===== src/rtl/pe_seq_pkg.sv =====
// Shared encodings and per-mode constants for the bit-serial PE sequencer.
package pe_seq_pkg;

    typedef enum logic [1:0] {
        MODE_2B  = 2'd0,
        MODE_4B  = 2'd1,
        MODE_8B  = 2'd2,
        MODE_RSV = 2'd3
    } mode_e;

    typedef enum logic [1:0] {
        IDLE  = 2'd0,
        ISSUE = 2'd1,
        DRAIN = 2'd2,
        OUT   = 2'd3
    } state_e;

    localparam int PE_MAX_SHIFT = 8;

    localparam int S_2B = 1;
    localparam int S_4B = 2;
    localparam int S_8B = 4;
    localparam int N_2B = S_2B * S_2B;
    localparam int N_4B = S_4B * S_4B;
    localparam int N_8B = S_8B * S_8B;

    // The reserved encoding runs as 8b so a stray mode never hangs the sequencer.
    function automatic int slices_of(input logic [1:0] mode);
        case (mode)
            MODE_2B: return S_2B;
            MODE_4B: return S_4B;
            default: return S_8B;
        endcase
    endfunction

    function automatic logic [3:0] last_pass(input logic [1:0] mode);
        case (mode)
            MODE_2B: return 4'(N_2B - 1);
            MODE_4B: return 4'(N_4B - 1);
            default: return 4'(N_8B - 1);
        endcase
    endfunction

endpackage


===== src/rtl/pe_slice_gather.sv =====
// Maps one latched beat and pass index onto the 16 two-bit PE lanes, plus shift split.
module pe_slice_gather
    import pe_seq_pkg::*;
(
    input  logic        en,
    input  logic [31:0] act,
    input  logic [31:0] wgt,
    input  logic [1:0]  mode,
    input  logic        a_signed,
    input  logic        w_signed,
    input  logic [3:0]  pass_idx,
    output logic [31:0] pe_activation,
    output logic [31:0] pe_weight,
    output logic        pe_a_signed,
    output logic        pe_w_signed,
    output logic [3:0]  pe_shift_amount,
    output logic [2:0]  residual
);

    int         s;
    int         total;
    int         pe_shift;
    logic [1:0] ia;
    logic [1:0] jw;
    logic [4:0] a_idx;
    logic [4:0] w_idx;

    always_comb begin
        pe_activation   = '0;
        pe_weight       = '0;
        pe_a_signed     = 1'b0;
        pe_w_signed     = 1'b0;
        pe_shift_amount = '0;
        residual        = '0;
        a_idx           = '0;
        w_idx           = '0;
        total           = 0;
        pe_shift        = 0;
        s               = slices_of(mode);
        case (s)
            1: begin ia = 2'd0;            jw = 2'd0;            end
            2: begin ia = {1'b0, pass_idx[1]}; jw = {1'b0, pass_idx[0]}; end
            default: begin ia = pass_idx[3:2]; jw = pass_idx[1:0]; end
        endcase
        if (en) begin
            // Element k occupies 2*s bits; only the first 16/s lanes carry data.
            for (int k = 0; k < 16; k++) begin
                if (k * s < 16) begin
                    a_idx = 5'(2 * k * s + 2 * int'(ia));
                    w_idx = 5'(2 * k * s + 2 * int'(jw));
                    pe_activation[2*k +: 2] = act[a_idx +: 2];
                    pe_weight[2*k +: 2]     = wgt[w_idx +: 2];
                end
            end
            pe_a_signed     = a_signed && (int'(ia) == s - 1);
            pe_w_signed     = w_signed && (int'(jw) == s - 1);
            total           = 2 * (int'(ia) + int'(jw));
            pe_shift        = (total > PE_MAX_SHIFT) ? PE_MAX_SHIFT : total;
            pe_shift_amount = 4'(pe_shift);
            residual        = 3'(total - pe_shift);
        end
    end

endmodule


===== src/rtl/pe_seq_ctrl.sv =====
// Sequences multi-precision beats through a 2b-slice PE and accumulates the group sum.
// Optional PE_SEQ_SAT_EN: saturating accumulate with sticky o_ovf (default wraps).
module pe_seq_ctrl
    import pe_seq_pkg::*;
#(
    parameter int ACC_W = 32
) (
    input  logic                    i_clk,
    input  logic                    i_rst_n,
    input  logic                    i_req_valid,
    output logic                    o_req_ready,
    input  logic [31:0]             i_req_act,
    input  logic [31:0]             i_req_wgt,
    input  logic [1:0]              i_req_mode,
    input  logic                    i_req_a_signed,
    input  logic                    i_req_w_signed,
    input  logic                    i_req_last,
    output logic [31:0]             o_pe_activation,
    output logic [31:0]             o_pe_weight,
    output logic                    o_pe_A_signed,
    output logic                    o_pe_W_signed,
    output logic [3:0]              o_pe_shift_amount,
    input  logic signed [16:0]      i_pe_prod,
    output logic                    o_res_valid,
    input  logic                    i_res_ready,
    output logic signed [ACC_W-1:0] o_res_data,
    output logic                    o_busy,
    output logic                    o_ovf
);

    localparam int SUM_W = ((ACC_W > 21) ? ACC_W : 21) + 2;

    state_e                  state;
    state_e                  state_next;
    logic [3:0]              pass_cnt;
    logic [31:0]             act_q;
    logic [31:0]             wgt_q;
    logic [1:0]              mode_q;
    logic                    a_signed_q;
    logic                    w_signed_q;
    logic                    last_q;
    logic                    accept;
    logic [2:0]              residual;
    logic [2:0]              residual_d;
    logic                    valid_d;
    logic signed [ACC_W-1:0] acc;
    logic signed [ACC_W-1:0] acc_next;
    logic signed [SUM_W-1:0] term;
    logic signed [SUM_W-1:0] sum_full;
    logic                    ovf;
    logic                    clamp;

    pe_slice_gather u_gather (
        .en              (state == ISSUE),
        .act             (act_q),
        .wgt             (wgt_q),
        .mode            (mode_q),
        .a_signed        (a_signed_q),
        .w_signed        (w_signed_q),
        .pass_idx        (pass_cnt),
        .pe_activation   (o_pe_activation),
        .pe_weight       (o_pe_weight),
        .pe_a_signed     (o_pe_A_signed),
        .pe_w_signed     (o_pe_W_signed),
        .pe_shift_amount (o_pe_shift_amount),
        .residual        (residual)
    );

    always_ff @(posedge i_clk or negedge i_rst_n) begin
        if (!i_rst_n) state <= IDLE;
        else          state <= state_next;
    end

    always_comb begin
        state_next  = state;
        o_req_ready = 1'b0;
        o_res_valid = 1'b0;
        case (state)
            IDLE: begin
                o_req_ready = 1'b1;
                if (i_req_valid) state_next = ISSUE;
            end
            ISSUE: if (pass_cnt == last_pass(mode_q)) state_next = DRAIN;
            DRAIN: state_next = last_q ? OUT : IDLE;
            OUT: begin
                o_res_valid = 1'b1;
                if (i_res_ready) state_next = IDLE;
            end
            default: state_next = IDLE;
        endcase
    end

    assign accept = o_req_ready && i_req_valid;

    // The PE product lags its inputs by one cycle, so residual shift rides along delayed.
    always_comb begin
        term     = {{(SUM_W-17){i_pe_prod[16]}}, i_pe_prod} <<< residual_d;
        sum_full = {{(SUM_W-ACC_W){acc[ACC_W-1]}}, acc} + term;
`ifdef PE_SEQ_SAT_EN
        if (sum_full > $signed({{(SUM_W-ACC_W+1){1'b0}}, {(ACC_W-1){1'b1}}})) begin
            clamp    = 1'b1;
            acc_next = {1'b0, {(ACC_W-1){1'b1}}};
        end else if (sum_full < $signed({{(SUM_W-ACC_W+1){1'b1}}, {(ACC_W-1){1'b0}}})) begin
            clamp    = 1'b1;
            acc_next = {1'b1, {(ACC_W-1){1'b0}}};
        end else begin
            clamp    = 1'b0;
            acc_next = ACC_W'(sum_full);
        end
`else
        clamp    = 1'b0;
        acc_next = ACC_W'(sum_full);
`endif
    end

    always_ff @(posedge i_clk or negedge i_rst_n) begin
        if (!i_rst_n) begin
            pass_cnt   <= '0;
            act_q      <= '0;
            wgt_q      <= '0;
            mode_q     <= '0;
            a_signed_q <= 1'b0;
            w_signed_q <= 1'b0;
            last_q     <= 1'b0;
            valid_d    <= 1'b0;
            residual_d <= '0;
            acc        <= '0;
            ovf        <= 1'b0;
        end else begin
            valid_d    <= (state == ISSUE);
            residual_d <= residual;
            if (accept) begin
                act_q      <= i_req_act;
                wgt_q      <= i_req_wgt;
                mode_q     <= i_req_mode;
                a_signed_q <= i_req_a_signed;
                w_signed_q <= i_req_w_signed;
                last_q     <= i_req_last;
                pass_cnt   <= '0;
            end else if (state == ISSUE) begin
                pass_cnt <= pass_cnt + 4'd1;
            end
            if (state == OUT && i_res_ready) begin
                acc <= '0;
                ovf <= 1'b0;
            end else if (valid_d) begin
                acc <= acc_next;
                ovf <= ovf | clamp;
            end
        end
    end

    assign o_res_data = acc;
    assign o_ovf      = ovf;
    assign o_busy     = (state != IDLE);

endmodule


===== config.mk =====
export PLATFORM = ihp-sg13g2
export DESIGN_NAME = pe_seq_ctrl
export DESIGN_NICKNAME = d
export VERILOG_FILES = /design/src/rtl/pe_seq_pkg.sv /design/src/rtl/pe_slice_gather.sv /design/src/rtl/pe_seq_ctrl.sv
export SDC_FILE = /design/constraint.sdc
export NUM_CORES = 1
export LEC_CHECK = 0
export ABC_AREA = 1
export BUFFER_PORTS_ARGS = -buffer_cell sg13g2_buf_4
export CAP_MARGIN = 20
export CORE_MARGIN = 20
export CORE_UTILIZATION = 45
export CTS_CLUSTER_SIZE = 4
export DETAILED_ROUTE_END_ITERATION = 16
export PLACE_DENSITY = 0.68
export REMOVE_ABC_BUFFERS = 1
export SLEW_MARGIN = 20
export SYNTH_ARGS = -nofsm -noshare
export SYNTH_HDL_FRONTEND = slang
export SYNTH_SLANG_ARGS = --single-unit
export TNS_END_PERCENT = 10

===== constraint.sdc =====
create_clock -name i_clk -period 3.7 [get_ports i_clk]
set_clock_uncertainty 0.15 [all_clocks]
set_input_delay 0.555 -clock i_clk [delete_from_list [all_inputs] [get_ports i_clk]]
set_output_delay 0.555 -clock i_clk [all_outputs]
set_load 0.05 [all_outputs]

==> reports/results.txt, run 1 <==
Resized Gates After CTS: 0
Final non-filler cell total: 1333
Status: complete, but fails checks
Failing checks: max-fanout violations
WL final: 34800 µm
Least-Margin Pin Slew: 576 ps
Power per cell area: 465 nW/µm²
Xor and xnor area share after synthesis: 1.66%
Share of layout cells above drive strength 1: 18.5%
Most common cell after layout, fill and taps aside: buf_4
I/O Pins: 196
PnR worst setup slack: 472 ps
Initial antenna violation count: 0
Hpwl dp: 29100 µm
CP Capture Point: o_pe_activation[29]
Critical Path Fanout Max: 8
Final hold vios: 0
H-tree level count: 4
Multiplexer share of the synthesized area: 6.11%
Slew Viols, Final: 0
Peak supply drop: 0.00752 V
Mapped Cells: 1090
CP Data Required Time: 2990 ps
Port buffer count: 193
DR vias: 7948
Clock Latency Late Sink: 300 ps
TAP cells: 0
NumNets Final: 1423
Final Setup Violations: 0
Pin count of the biggest net entering global routing: 17
Crit. Startpoint: mode_q[0]$_DFFE_PN0P_
CTS Sinks: 110
Placed cell area: 16900 µm²
Setup Buffers After CTS: 0
RSZ-0062 raised after global routing: false
Total grt overflow: 0
CTS tree: done
Die width: 216 µm
Initial cell density of the core: 46.7%
Most frequent cells in the layout: buf_4 (193), o21ai_1 (159), nand2_1 (154), inv_1 (124), a21oi_1 (121)
Crit. End Element: output port
Gr usage total: 9.79%
Hold buffers post-CTS: 0
Remaining DRCs: 0
Final Critical Period: 3230 ps
Die area: 46700 µm²
Num CTS Buffers: 17
Critical path data arrival time: 2520 ps
Syn. warnings: 1
Setup WS pre-CTS: 423 ps
R2R Path End: o_res_data[31]$_DFFE_PN0P_
Die Span Y: 216 µm
Clk buf depth: 2
Placed insts: 1314
TNS Setup: 0 ps
Post-DR vias/cell: 5.96
Root Driver: buf_8
Avg Inst Size Synth: 12.8 µm²
Starting DRT DRC Count: 387
Util after Layout: 59.2%
Compound-Gate Fraction of Synth Area: 19.9%
Area share of and/or/nand/nor cells after synthesis: 25.7%
Final GP Congestion: 0.586
Critical path class: flop to output port
Worst setup SP type: flop
Max-fanout violation count: 1
Initial DRT Pass Iterations: 5
Core Rows: 45
R2R depth: 36
Synthesis-to-finish area growth: 26.9%
#FFs+latches synth: 110
Post-route cell area: 17700 µm²
DR WL/cell: 26.1 µm
Main combinational cell family by area after synthesis: simple AND/OR/NAND/NOR gates
Core ar.: 29900 µm²
Final Cycle Share: 87.3%
R2r setup slk: 560 ps
Sequential fraction of the synthesis area: 38.6%
Worst r2r src: residual_d[1]$_DFF_PN0_
LEAKAGE: 877 nW
Filler cell count: 1660
Max-cap viol count: 0
Fmax: 310 MHz
Vias in the first global route: 7961
Worst hold path class: flop to flop
Synth Cell Area: 14000 µm²
Slew margin rel.: 77.0%
Diode count: 0
Global-route wire length before repair: 53100 µm
Yosys cell types: 28
Antenna violation net count after detailed routing: 0
Clk pin slew, worst setup/hold paths: 30 ps
==> cell type report <==
class                           instances  area (µm²)  area share, %
Clock buffer                           17         749           4.23
Clock inverter                          2        10.9         0.0615
Inverter                              124         679           3.83
Multi-Input combinational cell        803        7460           42.1
Sequential cell                       110        5390           30.4
Tie cell                                2        14.5         0.0820
Timing Repair Buffer                  275        3400           19.2
==> how the worst min path moves through the flow <==
stage	from	end	slack [ps]	cells after the start
after floorplan	last_q$_DFFE_PN0P_	last_q$_DFFE_PN0P_	130	2
after global placement	last_q$_DFFE_PN0P_	last_q$_DFFE_PN0P_	140	2
after detailed placement	last_q$_DFFE_PN0P_	last_q$_DFFE_PN0P_	140	2
after CTS	last_q$_DFFE_PN0P_	last_q$_DFFE_PN0P_	150	2
after global routing	wgt_q[14]$_DFFE_PN0P_	wgt_q[14]$_DFFE_PN0P_	180	1
final	last_q$_DFFE_PN0P_	last_q$_DFFE_PN0P_	150	2
==> layer usage <==
layer	GRT usage, %	routed length [µm]
Metal5	0	34
Metal2	22.9	17100
Metal3	16.8	16700
Metal4	0.150	972
==> flip-flops by register name, summed over array words and instances, names as in the netlist <==
register	count
state	2
w_signed_q	1
wgt_q	32
valid_d	1
residual_d	2
act_q	32
a_signed_q	1
pass_cnt	4
o_res_data	32
last_q	1
mode_q	2
==> worst max-delay path, cell delays in order, from the launching register on <==
cell      delay (ps)
dfrbpq_1         200
inv_1             60
nor2_1           280
inv_1            270
o21ai_1          200
buf_1            170
buf_1            180
buf_1            190
o21ai_1           90
o21ai_1          100
nand2_1          120
a21oi_1          160
buf_4            180
==> synth_stat cells <==
cell      instances  area share (%)
nor2_2            1           0.078
o21ai_1         159              10
buf_1            48             2.5
buf_16            1            0.33
nor3_1           11            0.72
and2_1           10            0.65
mux2_1           47             6.1
nand2_1         154             8.0
nand3_1          56             3.6
nand2b_1         36             2.3
a21oi_1         121             7.9
a22oi_1           5            0.39
nand2_2          31             2.4
xor2_1            9            0.94
nor2b_1          15            0.98
nand4_1           1           0.078
inv_1           122             4.8
inv_2             2            0.10
and3_1            1           0.091
nor2_1          118             6.1
nand3b_1          5            0.46
a221oi_1          4            0.42
nor4_1            2            0.16
tielo             1           0.052
xnor2_1           7            0.73
dfrbpq_1        110              39
a21o_1           10            0.91
buf_2             3            0.20
==> report_power, final <==
| group | total (W) | switching [W] | internal [W] |
|---|---|---|---|
| registers | 0.00269 | 0.000271 | 0.00242 |
| clock network | 0.000992 | 0.000342 | 0.000649 |
| logic | 0.00454 | 0.00294 | 0.00160 |
==> cells by family after synthesis <==
kind of cell | count (synthesis)
muxes | 47
other | 1
and+or+nand+nor | 441
buffers and inverters | 176
DFF | 110
xor gates and xnor gates | 16
AOI/OAI and AO/OA | 299
==> through the flow <==
stage | power (W) | hold WS (ps)
final | 0.00822 | 148
after global placement | 0.00718 | 143
after global routing | 0.00872 | 183
after detailed placement | 0.00722 | 142
after floorplan | 0.00571 | 125
after CTS | 0.00824 | 153
No activity file was read; power rests on OpenSTA's default activity.
==> run 2, diff against run 1 <==
Settings changed: CTS_CLUSTER_SIZE 4 to not set.
Clock period 3.7 ns to 3 ns, I/O delays scaled along.
==> run 2 against run 1 <==
  * The flow still finishes with violations (max-fanout violations)
  * Die area unchanged
  * Flip-flop and latch count unchanged
  * Combinational power grew 24%
==> reports/results.txt, run 2 (synthesized netlist as in run 1, its figures left out) <==
Status: complete, but fails checks (unchanged)
Failing checks: max-fanout violations (unchanged)
Worst setup SP type: flop (unchanged)
Die width: 216 µm (unchanged)
Switching share of power: 43.1% (was 43.2%)
Worst hold path class: flop to flop (unchanged)
Gr usage total: 9.80% (was 9.79%)
Clock group share of total power: 12.1% (about the same)
Setup WS pre-CTS: 9.59 ps (was 423 ps)
Final Setup Violations: 0 (unchanged)
Diode count: 0 (unchanged)
Share of layout cells above drive strength 1: 18.8% (was 18.5%)
Core ar.: 29900 µm² (unchanged)
Slew margin rel.: 76.9% (was 77.0%)
Port buffer count: 193 (unchanged)
TAP cells: 0 (unchanged)
Clock Latency Late Sink: 300 ps (about the same)
Total grt overflow: 0 (unchanged)
DR vias: 7959 (was 7948)
Pin count of the biggest net entering global routing: 17 (unchanged)
CTS tree: done (unchanged)
Clk buf depth: 2 (unchanged)
Starting DRT DRC Count: 364 (was 387)
H-tree level count: 4 (unchanged)
P_int: 0.00578 W (was 0.00467 W)
WHS: 151 ps (was 148 ps)
Util after Layout: 59.7% (was 59.2%)
Critical Path Fanout Max: 7 (was 8)
Final Critical Period: 2770 ps
DR WL/cell: 25.8 µm (was 26.1 µm)
Vias in the first global route: 8083 (was 7961)
Crit. End Element: output port (unchanged)
WL final: 34700 µm (was 34800 µm)
Synthesis-to-finish area growth: 27.9% (was 26.9%)
Hpwl dp: 29000 µm (was 29100 µm)
Die area: 46700 µm² (unchanged)
NumNets Final: 1439 (was 1423)
Post-DR vias/cell: 5.90 (was 5.96)
Placed insts: 1327 (was 1314)
Fmax: 362 MHz
CP Data Required Time: 2400 ps (was 2990 ps)
Core Rows: 45 (unchanged)
Critical path class: flop to output port (unchanged)
Slew Viols, Final: 0 (unchanged)
Clk pin slew, worst setup/hold paths: 30 ps (about the same)
Initial DRT Pass Iterations: 5 (unchanged)
Post-route cell area: 17900 µm² (was 17700 µm²)
Initial antenna violation count: 0 (unchanged)
Root Driver: buf_8 (unchanged)
PnR worst setup slack: 234 ps (was 472 ps)
Remaining DRCs: 0 (unchanged)
Final GP Congestion: 0.583 (was 0.586)
Critical path data arrival time: 2170 ps (was 2520 ps)
Max-fanout violation count: 1 (unchanged)
NetSw: 0.00439 W (was 0.00355 W)
Initial cell density of the core: 46.7% (unchanged)
Final non-filler cell total: 1349 (was 1333)
Final hold vios: 0 (unchanged)
Gate power share: 55.3% (was 55.2%)
Sequential share of power: 32.6% (was 32.7%)
Filler cell count: 1664 (was 1660)
I/O Pins: 196 (unchanged)
Peak supply drop: 0.0124 V (was 0.00752 V)
CTS Sinks: 110 (unchanged)
LEAKAGE: 868 nW (was 877 nW)
Num CTS Buffers: 17 (unchanged)
Power per cell area: 570 nW/µm² (was 465 nW/µm²)
Antenna violation net count after detailed routing: 0 (unchanged)
Final Cycle Share: 92.2%
Hold buffers post-CTS: 0 (unchanged)
Placed cell area: 17000 µm² (was 16900 µm²)
Most common cell after layout, fill and taps aside: buf_4 (unchanged)
Global-route wire length before repair: 53300 µm (was 53100 µm)
Least-Margin Pin Slew: 579 ps (was 576 ps)
Max-cap viol count: 0 (unchanged)
Most frequent cells in the layout: buf_4 (194), o21ai_1 (159), nand2_1 (153), inv_1 (124), a21oi_1 (120) (was buf_4 (193), o21ai_1 (159), nand2_1 (154), inv_1 (124), a21oi_1 (121))
Die Span Y: 216 µm (unchanged)
## run 2: cell types whose count changed in the layout (fill, tap and decap cells not counted), sizes merged
| cell | before | now |
|---|---|---|
| buf | 292 | 308 |
## run 2: metal layers
metal / track usage (%) / wire length (µm) / vias to the layer above
Metal2: 23.0 / 17100 / 3600
Metal1: - / - / 4183
Metal4: 0.0749 / 907 / 0
Metal5: 0 / 0 / -
Metal3: 16.8 / 16700 / 176
## run 2: power groups by stage
stage	Clock (W)	Combinational [W]	Sequential, W
finish	0.00123	0.00562	0.00332
floorplan	0	0.00349	0.00355
CTS	0.00125	0.00560	0.00333
global placement	0	0.00554	0.00334
global route	0.00130	0.00610	0.00338
detailed placement	0	0.00558	0.00334
## run 2: timing repair
action                     in CTS  in global routing
setup buffers                   0                  3
setup endpoints to repair       0                 13
gates resized for setup         0                 10
## run 2: worst max-delay path, stage by stage, from the launching register on
cell and delay, ps:
dfrbpq_1 190, inv_1 70, nor2_1 80, inv_1 130, o21ai_1 210, buf_1 210, buf_1 200, buf_1 190
mux2_1 180, nand2b_1 90, nand3_1 80, o21ai_1 60, buf_4 160
## run 2: final cells by class
| cell class | count | area (µm²) | area share, % |
|---|---|---|---|
| Clock buffer | 17 | 749 | 4.20 |
| Clock inverter | 2 | 10.9 | 0.0610 |
| Inverter | 124 | 682 | 3.82 |
| Multi-Input combinational cell | 803 | 7480 | 41.9 |
| Sequential cell | 110 | 5390 | 30.2 |
| Tie cell | 2 | 14.5 | 0.0813 |
| Timing Repair Buffer | 291 | 3530 | 19.7 |
## run 2: per-stage QoR
| stage | TNS [ps] | power (W) |
|---|---|---|
| floorplan | -85750 | 0.00704 |
| global placement | 0 | 0.00887 |
| detailed placement | 0 | 0.00891 |
| CTS | 0 | 0.0102 |
| global route | -14.8 | 0.0108 |
| finish | 0 | 0.0102 |
## run 2: path summary, 6_finish.rpt
check / startpoint / end / slack [ps] / cells after the start
worst max-delay path: mode_q[0]$_DFFE_PN0P_ / o_pe_activation[2] / 230 / 12
worst min-delay path: last_q$_DFFE_PN0P_ / last_q$_DFFE_PN0P_ / 150 / 2
worst max register to register: residual_d[1]$_DFF_PN0_ / o_res_data[27]$_DFFE_PN0P_ / 270 / 30
worst min register to register: last_q$_DFFE_PN0P_ / last_q$_DFFE_PN0P_ / 150 / 2
max in group asynchronous: i_rst_n / o_res_data[6]$_DFFE_PN0P_ / 1690 / 4
min in group asynchronous: i_rst_n / act_q[20]$_DFFE_PN0P_ / 200 / 1
==> run 3, diff against run 2 <==
Settings changed: RECOVER_POWER set to 50.
==> run 3 against run 2 <==
  * The run still ends with max-fanout violations unresolved
  * Non-clock buffer count unchanged
  * Worst setup slack worse by 8.0 ps
  * Design area down 1.5%
  * Wire length about the same
  * Hold slack about the same
  * Die area unchanged
  * Via count about the same
  * Sequential share of layout area up 0.45 points
  * Combinational power down 2%
==> reports/results.txt, run 3 (synthesized netlist as in run 1, its figures left out) <==
Status: complete, but fails checks (unchanged)
Failing checks: max-fanout violations (unchanged)
Cells along the critical path: inv_1 > nor2_1 > inv_1 > o21ai_1 > buf_1 > buf_1 > o21ai_1 > o21ai_1 > nand2_1 > a21oi_1 > buf_4 (was inv_1 > nor2_1 > inv_1 > o21ai_1 > buf_1 > buf_1 > buf_1 > mux2_1 > nand2b_1 > nand3_1 > o21ai_1 > buf_4)
Gate power share: 54.7% (was 55.3%)
CTS Sinks: 110 (unchanged)
R2r setup slk: 270 ps (about the same)
Filler cell count: 1685 (was 1664)
Die width: 216 µm (unchanged)
Post-DR vias/cell: 5.91 (was 5.90)
Worst setup SP type: flop (unchanged)
Final Cycle Share: 92.5% (was 92.2%)
TAP cells: 0 (unchanged)
Power per cell area: 570 nW/µm² (about the same)
Antenna violation net count after detailed routing: 0 (unchanged)
Clock Latency Late Sink: 300 ps (about the same)
Max-fanout violation count: 1 (unchanged)
Pin count of the biggest net entering global routing: 17 (unchanged)
Tot Pwr: 0.0100 W (was 0.0102 W)
R2R Path End: o_res_data[27]$_DFFE_PN0P_ (unchanged)
CP Capture Point: o_pe_activation[29] (was o_pe_activation[2])
Slew Viols, Final: 0 (unchanged)
Clock group share of total power: 12.3% (was 12.1%)
Remaining DRCs: 0 (unchanged)
I/O Pins: 196 (unchanged)
Critical path class: flop to output port (unchanged)
Vias in the first global route: 8083 (unchanged)
Most frequent cells in the layout: o21ai_1 (159), buf_4 (158), nand2_1 (153), buf_1 (131), inv_1 (124) (was buf_4 (194), o21ai_1 (159), nand2_1 (153), inv_1 (124), a21oi_1 (120))
Root Driver: buf_8 (unchanged)
Num CTS Buffers: 17 (unchanged)
Critical path data arrival time: 2170 ps (about the same)
LEAKAGE: 875 nW (was 868 nW)
CP Data Required Time: 2400 ps (about the same)
DR vias: 7966 (was 7959)
Initial antenna violation count: 0 (unchanged)
Switching share of power: 43.7% (was 43.1%)
NetSw: 0.00437 W (was 0.00439 W)
CP max stage delay: 220 ps (was 210 ps)
H-tree level count: 4 (unchanged)
Final hold vios: 0 (unchanged)
Setup WS pre-CTS: 9.59 ps (unchanged)
Register area: 5390 µm² (unchanged)
Crit. End Element: output port (unchanged)
Peak supply drop: 0.0124 V (about the same)
DR WL/cell: 25.8 µm (about the same)
Worst hold path class: flop to flop (unchanged)
Starting DRT DRC Count: 329 (was 364)
Most common cell after layout, fill and taps aside: o21ai_1 (was buf_4)
Critical Path Fanout Max: 8 (was 7)
Die Span Y: 216 µm (unchanged)
Sequential share of power: 33.0% (was 32.6%)
Worst r2r src: residual_d[1]$_DFF_PN0_ (unchanged)
Slew margin rel.: 77.2% (was 76.9%)
Crit path top cell by count: o21ai_1 (was buf_1)
Max-cap viol count: 0 (unchanged)
Clk buf depth: 2 (unchanged)
Gr usage total: 9.80% (unchanged)
PnR worst setup slack: 226 ps (was 234 ps)
Initial DRT Pass Iterations: 4 (was 5)
Metal4 Wirelength: 966 µm (was 907 µm)
NumNets Final: 1439 (unchanged)
Fmax: 361 MHz (was 362 MHz)
Total grt overflow: 0 (unchanged)
Footprint of the multi-input gates: 7480 µm² (unchanged)
Initial cell density of the core: 46.7% (unchanged)
Final GP Congestion: 0.583 (unchanged)
R2R depth: 30 (unchanged)
Slowest CP cell: o21ai_1 (unchanged)
Diode count: 0 (unchanged)
Global-route wire length before repair: 53300 µm (unchanged)
Final Critical Period: 2770 ps (about the same)
Metal2 WL: 17100 µm (about the same)
Core Rows: 45 (unchanged)
P_int: 0.00564 W (was 0.00578 W)
Clk pin slew, worst setup/hold paths: 30 ps (about the same)
Crit. Startpoint: mode_q[0]$_DFFE_PN0P_ (unchanged)
Die area: 46700 µm² (unchanged)
Final Setup Violations: 0 (unchanged)
Least-Margin Pin Slew: 571 ps (was 579 ps)
Share of layout cells above drive strength 1: 16.1% (was 18.8%)
Port buffer count: 193 (unchanged)
Metal3 WL: 16600 µm (was 16700 µm)
WHS: 151 ps (about the same)
Hpwl dp: 29000 µm (unchanged)
Synthesis-to-finish area growth: 26.1% (was 27.9%)
Core ar.: 29900 µm² (unchanged)
CTS tree: done (unchanged)
WL final: 34800 µm (was 34700 µm)
## run 3: worst min path at each step
| stage | from | end | depth (start not counted) |
|---|---|---|---|
| after global routing | i_req_act[26] | act_q[26]$_DFFE_PN0P_ | 3 |
| final | last_q$_DFFE_PN0P_ | last_q$_DFFE_PN0P_ | 2 |
| after global placement | last_q$_DFFE_PN0P_ | last_q$_DFFE_PN0P_ | 2 |
| after detailed placement | last_q$_DFFE_PN0P_ | last_q$_DFFE_PN0P_ | 2 |
| after floorplan | last_q$_DFFE_PN0P_ | last_q$_DFFE_PN0P_ | 2 |
| after CTS | i_req_act[19] | act_q[19]$_DFFE_PN0P_ | 3 |
## run 3: final cells by class
class                   count  share of cell area, %
flip-flops and latches    110                   30.7
clock buffers              17                   4.26
tie cells                   2                 0.0825
clock inverters             2                 0.0619
multi-input cells         803                   42.5
inverters                 124                   3.88
repair buffers            291                   18.5
## run 3: routing by layer
metal	up-vias	share of wire, %	global-route usage [%]
Metal5	-	0	0
Metal4	0	2.8	0.0749
Metal3	178	48	16.8
Metal2	3605	49	23.0
Metal1	4183	-	-
## run 3: power by group through the flow
stage	registers (W)	logic, W	clock network [W]
after floorplan	0.00355	0.00349	0
after global placement	0.00334	0.00554	0
after detailed placement	0.00334	0.00558	0
after CTS	0.00333	0.00560	0.00125
after global routing	0.00337	0.00596	0.00130
final	0.00331	0.00548	0.00123
## run 3: what timing repair did
item / CTS / global route
hold buffers: 0 / 0
setup buffers: 0 / 3
setup endpoints to repair: 0 / 13
gates resized for setup: 0 / 10
## run 3: stage by stage
step	cell area, µm²	TNS [ps]	std cells	utilization [%]
4_1_cts	17800	0	1346	59.5
6_report	17600	0	1349	58.9
3_3_place_gp	17000	0	1327	57.0
5_1_grt	17600	-14.8	1349	58.9
2_1_floorplan	13500	-85750	1039	-
3_5_place_dp	17000	0	1327	57.0
## run 3: worst max-delay path: cells and delay by family, from the launching register on
kind / cells / cell delay [ps]
AOI/OAI and AO/OA: 4 / 690
buffers and inverters: 5 / 790
DFF: 1 / 200
and+or+nand+nor: 2 / 200
